$ cat config.mk
export PLATFORM = ihp-sg13g2
export DESIGN_NAME = room_loader
export DESIGN_NICKNAME = d
export VERILOG_FILES = /design/src/rtl/room_loader_pkg.sv /design/src/rtl/room_loader_byte_packer.sv /design/src/rtl/room_loader.sv
export SDC_FILE = /design/constraint.sdc
export NUM_CORES = 1
export LEC_CHECK = 0
export BUFFER_PORTS_ARGS = -buffer_cell sg13g2_buf_1
export CORE_ASPECT_RATIO = 0.5
export CORE_MARGIN = 20
export CORE_UTILIZATION = 40
export DETAILED_ROUTE_END_ITERATION = 10
export HOLD_SLACK_MARGIN = 0.03
export PLACE_DENSITY_LB_ADDON = 0.08
export SYNTH_ARGS = -nofsm -noshare
export SYNTH_HDL_FRONTEND = slang
export SYNTH_SLANG_ARGS = --single-unit
export TNS_END_PERCENT = 100
$ cat constraint.sdc
create_clock -name clk -period 1.9 [get_ports clk]
set_input_delay 0.475 -clock clk [delete_from_list [all_inputs] [get_ports clk]]
set_output_delay 0.475 -clock clk [all_outputs]
set_load 0.1 [all_outputs]
$ cat src/rtl/room_loader_pkg.sv
// rtl/room_loader_pkg.sv - shared types and helpers for the room image loader
package room_loader_pkg;

  localparam int CFG_ADDR_WIDTH = 32;
  localparam int CFG_DATA_WIDTH = 32;

  typedef enum logic [2:0] {
    ST_IDLE,
    ST_COLLECT,
    ST_WR,
    ST_RD,
    ST_DONE
  } state_t;

  function automatic int tmo_width(input int timeout);
    return $clog2(timeout + 1);
  endfunction

  // Byte-enable pattern for a word holding n bytes, filled from lane 0 upward.
  function automatic logic [3:0] lane_mask(input logic [2:0] n);
    case (n)
      3'd1:    lane_mask = 4'b0001;
      3'd2:    lane_mask = 4'b0011;
      3'd3:    lane_mask = 4'b0111;
      3'd4:    lane_mask = 4'b1111;
      default: lane_mask = 4'b0000;
    endcase
  endfunction

endpackage

$ cat src/rtl/room_loader_byte_packer.sv
// rtl/room_loader_byte_packer.sv - packs a byte stream little-endian into one 32-bit word
module byte_packer
  import room_loader_pkg::*;
(
  input  logic        clk,
  input  logic        rst,
  input  logic        clear,
  input  logic        push,
  input  logic [7:0]  din,
  output logic [31:0] data,
  output logic [3:0]  mask,
  output logic        full_next
);

  logic [2:0] count;

  // Unfilled lanes stay zero so a short final word carries no stale bytes.
  always_ff @(posedge clk) begin
    if (rst || clear) begin
      count <= 3'd0;
      data  <= 32'd0;
    end else if (push && count != 3'd4) begin
      data[{count[1:0], 3'b000} +: 8] <= din;
      count <= count + 3'd1;
    end
  end

  assign mask      = lane_mask(count);
  assign full_next = (count == 3'd3);

endmodule

$ cat src/rtl/room_loader.sv
// rtl/room_loader.sv - writes a byte-stream image into room word by word, with optional read-back compare
module room_loader
  import room_loader_pkg::*;
#(
  parameter int AW      = CFG_ADDR_WIDTH,
  parameter int DW      = CFG_DATA_WIDTH,
  parameter int TIMEOUT = 64
) (
  input  logic            clk,
  input  logic            rst,
  input  logic            i_start,
  input  logic [AW-1:0]   i_base,
  input  logic [AW-1:0]   i_len,
  input  logic            i_verify,
  input  logic            s_valid,
  input  logic [7:0]      s_data,
  output logic            s_ready,
  output logic            o_cmd_valid,
  output logic [AW-1:0]   o_cmd_addr,
  output logic            o_cmd_read,
  output logic [DW-1:0]   o_cmd_wdata,
  output logic [DW/8-1:0] o_cmd_wmask,
  input  logic            i_rsp_valid,
  input  logic            i_rsp_err,
  input  logic [DW-1:0]   i_rsp_rdata,
  output logic            o_busy,
  output logic            o_done,
  output logic            o_timeout,
  output logic [7:0]      o_err_cnt,
  output logic [7:0]      o_mis_cnt
);

  localparam int TW = tmo_width(TIMEOUT);

  state_t        state;
  logic [AW-1:0] len_q;
  logic [AW-1:0] bytes_acc;
  logic          verify_q;
  logic [TW-1:0] tmo_cnt;

  logic          pk_clear;
  logic          pk_push;
  logic [31:0]   pk_data;
  logic [3:0]    pk_mask;
  logic          pk_full_next;
  logic [31:0]   byte_bits;

  logic start_ok;
  logic last_byte;
  logic word_end;
  logic more;
  logic mismatch;

  assign s_ready   = (state == ST_COLLECT);
  assign pk_push   = s_ready & s_valid;
  assign start_ok  = i_start & ((state == ST_IDLE) | (state == ST_DONE));
  assign last_byte = ((bytes_acc + AW'(1)) == len_q);
  assign more      = (bytes_acc != len_q);
  // A word is finished by its write response, or by its read response when verifying.
  assign word_end  = i_rsp_valid & (((state == ST_WR) & ~verify_q) | (state == ST_RD));
  assign pk_clear  = start_ok | (word_end & more);

  byte_packer u_packer (
    .clk       (clk),
    .rst       (rst),
    .clear     (pk_clear),
    .push      (pk_push),
    .din       (s_data),
    .data      (pk_data),
    .mask      (pk_mask),
    .full_next (pk_full_next)
  );

  always_comb begin
    byte_bits = '0;
    for (int i = 0; i < 4; i++) byte_bits[8*i +: 8] = {8{pk_mask[i]}};
  end

  assign mismatch    = |((i_rsp_rdata ^ pk_data) & byte_bits);
  assign o_cmd_wdata = pk_data;
  assign o_cmd_wmask = (state == ST_WR) ? pk_mask : '0;

  always_ff @(posedge clk) begin
    if (rst) begin
      state       <= ST_IDLE;
      len_q       <= '0;
      bytes_acc   <= '0;
      verify_q    <= 1'b0;
      tmo_cnt     <= '0;
      o_cmd_valid <= 1'b0;
      o_cmd_read  <= 1'b0;
      o_cmd_addr  <= '0;
      o_busy      <= 1'b0;
      o_done      <= 1'b0;
      o_timeout   <= 1'b0;
      o_err_cnt   <= 8'd0;
      o_mis_cnt   <= 8'd0;
    end else begin
      case (state)
        ST_IDLE, ST_DONE: begin
          if (i_start) begin
            len_q      <= i_len;
            verify_q   <= i_verify;
            o_cmd_addr <= i_base & ~AW'(3);
            bytes_acc  <= '0;
            o_err_cnt  <= 8'd0;
            o_mis_cnt  <= 8'd0;
            o_timeout  <= 1'b0;
            if (i_len == '0) begin
              state  <= ST_DONE;
              o_done <= 1'b1;
              o_busy <= 1'b0;
            end else begin
              state  <= ST_COLLECT;
              o_done <= 1'b0;
              o_busy <= 1'b1;
            end
          end
        end
        ST_COLLECT: begin
          if (pk_push) begin
            bytes_acc <= bytes_acc + AW'(1);
            if (pk_full_next || last_byte) begin
              state       <= ST_WR;
              o_cmd_valid <= 1'b1;
              o_cmd_read  <= 1'b0;
              tmo_cnt     <= '0;
            end
          end
        end
        ST_WR, ST_RD: begin
          if (i_rsp_valid) begin
            if (i_rsp_err) begin
              if (o_err_cnt != 8'hFF) o_err_cnt <= o_err_cnt + 8'd1;
            end else if (state == ST_RD && mismatch) begin
              if (o_mis_cnt != 8'hFF) o_mis_cnt <= o_mis_cnt + 8'd1;
            end
            if (state == ST_WR && verify_q) begin
              state      <= ST_RD;
              o_cmd_read <= 1'b1;
              tmo_cnt    <= '0;
            end
          end else if (tmo_cnt == TW'(TIMEOUT - 1)) begin
            state       <= ST_DONE;
            o_cmd_valid <= 1'b0;
            o_timeout   <= 1'b1;
            o_done      <= 1'b1;
            o_busy      <= 1'b0;
          end else begin
            tmo_cnt <= tmo_cnt + TW'(1);
          end
        end
        default: state <= ST_IDLE;
      endcase

      // Word retirement overrides the per-state updates above.
      if (word_end) begin
        o_cmd_valid <= 1'b0;
        if (more) begin
          state      <= ST_COLLECT;
          o_cmd_addr <= o_cmd_addr + AW'(4);
        end else begin
          state  <= ST_DONE;
          o_done <= 1'b1;
          o_busy <= 1'b0;
        end
      end
    end
  end

endmodule

Word level (Yosys, flattened, before mapping)
Index checks and enable logic that the tools add are counted.

word-level totals
  bits in registers = 163
  latch bits = 0
  memory bits (writable) = 0
  memory bits (read-only) = 0
  bits of input ports = 111
  output and inout port bits = 90
  memories kept = 0

operators by class
  add/subtract/negate cells = 7
  multipliers = 0
  divide/modulo/power cells = 0
  order comparisons = 0
  equality and inequality tests = 33
  shift-type cells = 2
  mux-type cells = 64
  bitwise operators = 11
  reductions and logical operators = 23

operator list
  operator                                                                number
  32-bit two-way mux                                                      6
  8-bit two-way mux                                                       8
  32-bit one-hot mux with 2 select lines                                  1
  7-bit two-way mux                                                       5
  32-bit by 1-bit adder with 32-bit output, second input constant         1
  32-bit by 3-bit adder with 32-bit output, second input constant         1
  32-bit AND                                                              1
  32-bit bitwise mux                                                      1
  32-bit equality test                                                    1
  32-bit logical NOT                                                      1
  32-bit != test                                                          1
  8-bit one-hot mux with 2 select lines                                   2
  32-bit OR reduction                                                     1
  8-bit by 7-bit variable shift with 32-bit output, first input constant  1
  8-bit by 7-bit indexed part select with 32-bit output                   1
  32-bit bitwise XOR                                                      1
  3-bit two-way mux                                                       9
  5-bit AND reduction                                                     5
  1-bit two-way mux                                                       23
  2-bit != test, second input constant                                    10
  8-bit by 1-bit adder with 8-bit output, second input constant           2
  8-bit != test, second input constant                                    2
  4-bit one-hot mux with 4 select lines                                   1
  7-bit one-hot mux with 2 select lines                                   1
  other kinds (26)                                                        54

Depth between registers and ports, before layout
  word-level depth = 9
  mapped depth = 13
  mapped depth without buffers = 9

By module
A second synthesis with hierarchy kept.

unflattened totals
  cells, all modules = 1,211
  area, all modules = 18,390.2 µm²

by module, submodules not included
  module       times used  cells an instance  area an instance (µm²)
  room_loader  1           1,061              15,576.1
  byte_packer  1           150                2,814.1

Worst setup path after synthesis
Ideal clock, no wire load.

  kind = register to register
  start = register o_cmd_addr[2]
  end = register o_cmd_addr[27]
  setup time = 0.124 ns
  arrival time = 1.991 ns
  required time = 1.776 ns
  slack = -0.215 ns
  stages on the path, launching flop included = 13
  period minus slack after synthesis = 2.115 ns
  cell sequence = dfrbpq_1 buf_1 nand3_1 buf_1 nor3_1 and4_1 and2_1 and4_1 buf_1 and3_1 o21ai_1 a221oi_1 nor2_1

between the ends
  word-level cells in the longest chain between the ends = 3

ends and longest elaborated chain
  element                                   line                source
  start: declaration                        room_loader.sv:19   output logic [AW-1:0] o_cmd_addr,
  start signal: assignment                  room_loader.sv:104  o_cmd_addr <= i_base & ~AW'(3);
  start signal: assignment                  room_loader.sv:161  o_cmd_addr <= o_cmd_addr + AW'(4);
  32-bit by 3-bit adder with 32-bit output  room_loader.sv:161
  32-bit two-way mux                        room_loader.sv:159  if (more) begin
  32-bit two-way mux                        room_loader.sv:157  if (word_end) begin

No other way between the ends.
A chain may end at the register's enable or synchronous reset.

Final worst setup path
  start = register bytes_acc[0]
  end = register state[2]

between the ends
  word-level cells in the longest chain between the ends = 5

ends and longest elaborated chain
  element                                             line                source
  start: declaration                                  room_loader.sv:37   logic [AW-1:0] bytes_acc;
  start signal: assignment                            room_loader.sv:122  bytes_acc <= bytes_acc + AW'(1);
  32-bit by 1-bit adder with 32-bit output            room_loader.sv:57   assign last_byte = ((bytes_acc + AW'(1)) == len_q);
  32-bit equality test                                room_loader.sv:57
  1-bit logical OR                                    room_loader.sv:123  if (pk_full_next || last_byte) begin
  3-bit by 1-bit != test with 1-bit output (no line)  --
  5-bit AND reduction (no line)                       --
  end signal: assignment                              room_loader.sv:124  state <= ST_WR;
  end signal: assignment                              room_loader.sv:139  state <= ST_RD;
  end signal: assignment                              room_loader.sv:144  state <= ST_DONE;
  end: declaration                                    room_loader.sv:35   state_t state;

Several ways; a longest one is shown, not always the timed one.

==> qor.yml <==
cp_slowest_cell: "nor4_2"
finalPower_mw: 13.0
fin_ws_ns: -0.123
finalCriticalPeriod_ns: 2.02
grt_pass1_vias: 9883
drc: 0
antenna_cells: 0
endpoint_kind: "flip-flop"
rsz0062_at_grt: "yes"
hold_viol: 0
dp_hpwl_um: 35100
critical_path.max_fanout: 5
netlist_top_cells_count: "nand2_1, dfrbpq_1, a21oi_1, nor2_1, xnor2_1"
worst_setup_path_start_kind: "flip-flop"
place_area_um2: 21500
yosysMostFrequentCell: "nand2_1"
die_width_um: 342
taps: 0
rows: 39
tns_ns: -1.05
ir_worst_vdd_mv: 22.4
syn-mean-instance-area_um2: 14.8
dieArea_um2: 65200
clk_latency_ns: 0.30
yosys-top-cells-area: "dfrbpq_1, nand2_1, xnor2_1"
fin_hold_ws_ns: 0.271
worst_pin_slew_ns: 0.483
cp_data_required_time_ns: 2.07
powerDensity_nw_per_um2: 537
cts_buffers: 49
area_growth_pct: 32.6
syn_area_um2: 18200
utilization: 0.543
critical_path_class: "flip-flop to flip-flop"
postSynthCellCount: 1227
numClockSinks: 163
yosysWarnings: 1
clockBufferDepth: 3
fin_cells: 1761
critical-path-max-stage-delay_ns: 0.23
drt_iter0_markers: 424
antenna_found_initial: 0
ys.flop_type: "dfrbpq_1"
grt_start_max_net_pins: 17
drv_cap: 0
drive_gt1_frac: 0.0795
final_area_um2: 24100
violations: "max-fanout violations, negative setup slack"
max_freq_mhz: 494
critPathArrivalTime_ns: 2.20
setup-violations-final: 12
clk_pin_slew_worst_paths_ns: 0.02
postCtsHoldBufs: 0
finalCritPeriodShare: 1.06
p_leak_nw: 1380
die_h_um: 191
dp.cells: 1686
vias_per_cell: 5.49
fin_skew_ns: 0.00986
place.gp.congestion: 0.557
yosysSeqAreaShare: 0.439
vias: 9663
htree_levels: 5
path_cells: "nand3_1 > nor4_2 > buf_8 > nand3_1 > xor2_1 > a221oi_1 > and4_1 > a221oi_1 > buf_2 > or4_1 > mux2_1"
worstHoldPathType: "flip-flop to flip-flop"
slew_violations: 0
core-area_um2: 44400
fillers: 2581
overflow: 0
wirelength_um: 43700
grt_pass1_wl_um: 66300
ys_ff_latch: 163
pre_cts_slack_ns: -0.285
drv_fanout: 1
final_nets: 1869
max_slew_margin: 0.808
grt_use_total: 0.0863
cts_root_buf: "buf_16"
firstDrtPassIters: 5
synth_top_area_cell: "dfrbpq_1"
io_buffer_count: 198
initial_core_util: 0.410
cts_tree: "done"
yosys.area.top_type_share: 0.439
yosysUniqueCellTypes: 34
wire_per_inst_um: 24.8
io_pins: 201
status: "finished with violations"
ant_nets: 0
==> routing by layer <==
metal | GRT usage | wire length, um | part of all wire | vias up
Metal1 | - | - | - | 5240
Metal3 | 0.141 | 19700 | 0.45 | 183
Metal4 | 0 | 1000 | 0.023 | 0
Metal5 | 0 | 0 | 0 | -
Metal2 | 0.212 | 23000 | 0.53 | 4240
==> timing repair <==
| item | 4_1_cts | 5_1_grt |
|---|---|---|
| gates cloned | 0 | 0 |
| setup endpoints to repair | 27 | 91 |
| pin swaps | 18 | 23 |
| setup buffers | 11 | 14 |
| gates resized for setup | 14 | 28 |
==> cell type report <==
cell class / instances / area, um^2 / area share
clock buffer: 51 / 2240 / 0.0927
clock inverter: 3 / 16.3 / 0.000677
inverter: 39 / 212 / 0.00880
multi-input combinational: 926 / 9100 / 0.377
sequential: 163 / 8010 / 0.332
tie: 163 / 1180 / 0.0490
timing repair buffer: 416 / 3370 / 0.140
==> path summary, 6_finish.rpt <==
check	cells past startpoint	slack (ns)	to	start
hold / removal	2	0.27	tmo_cnt[6]	tmo_cnt[6]
hold reg to reg	2	0.27	tmo_cnt[6]	tmo_cnt[6]
setup reg to reg	11	-0.12	state[2]	bytes_acc[0]
setup / recovery	11	-0.12	state[2]	bytes_acc[0]
==> power by group <==
group / internal, mW / total (mW) / switching (mW)
registers: 5.05 / 5.26 / 0.207
logic: 0.844 / 2.58 / 1.74
clock network: 3.75 / 5.12 / 1.37
==> flip-flops by register name (all words and copies together) (netlist names) <==
name and count:
u_packer.count 3, o_mis_cnt 8, o_cmd_read 1, o_cmd_valid 1, tmo_cnt 7, u_packer.data 32
len_q 32, verify_q 1, o_cmd_addr 32, o_err_cnt 8, o_timeout 1, o_done 1
o_busy 1, state 3, bytes_acc 32
==> placed cells by master, fill, tap and decap left out, drive strengths merged, types with 34 or more instances in the layout <==
| cell | instances |
|---|---|
| a21oi | 122 |
| nand2 | 211 |
| tiehi | 163 |
| nand4 | 37 |
| dfrbpq | 163 |
| nor3 | 38 |
| xnor2 | 82 |
| inv | 42 |
| nor4 | 34 |
| nand3 | 52 |
| nor2 | 115 |
| buf | 467 |
| o21ai | 54 |
==> worst max-delay path, delay by kind of cell, from the launching register on <==
| kind | cells | cell delay, ns |
|---|---|---|
| simple gates | 5 | 0.97 |
| buf+inv | 2 | 0.25 |
| compound gates | 2 | 0.22 |
| flops | 1 | 0.18 |
| mux | 1 | 0.15 |
| xor+xnor | 1 | 0.13 |
==> logic make-up after synthesis <==
group                     Yosys count  synth area share
AOI/OAI and AO/OA                 211             0.113
xor gates and xnor gates          105            0.0837
buffers and inverters             137            0.0661
DFF                               163             0.439
muxes                              10           0.00997
other                               1          0.000399
and+or+nand+nor                   600             0.288
Power figures use the tool's default switching activity.
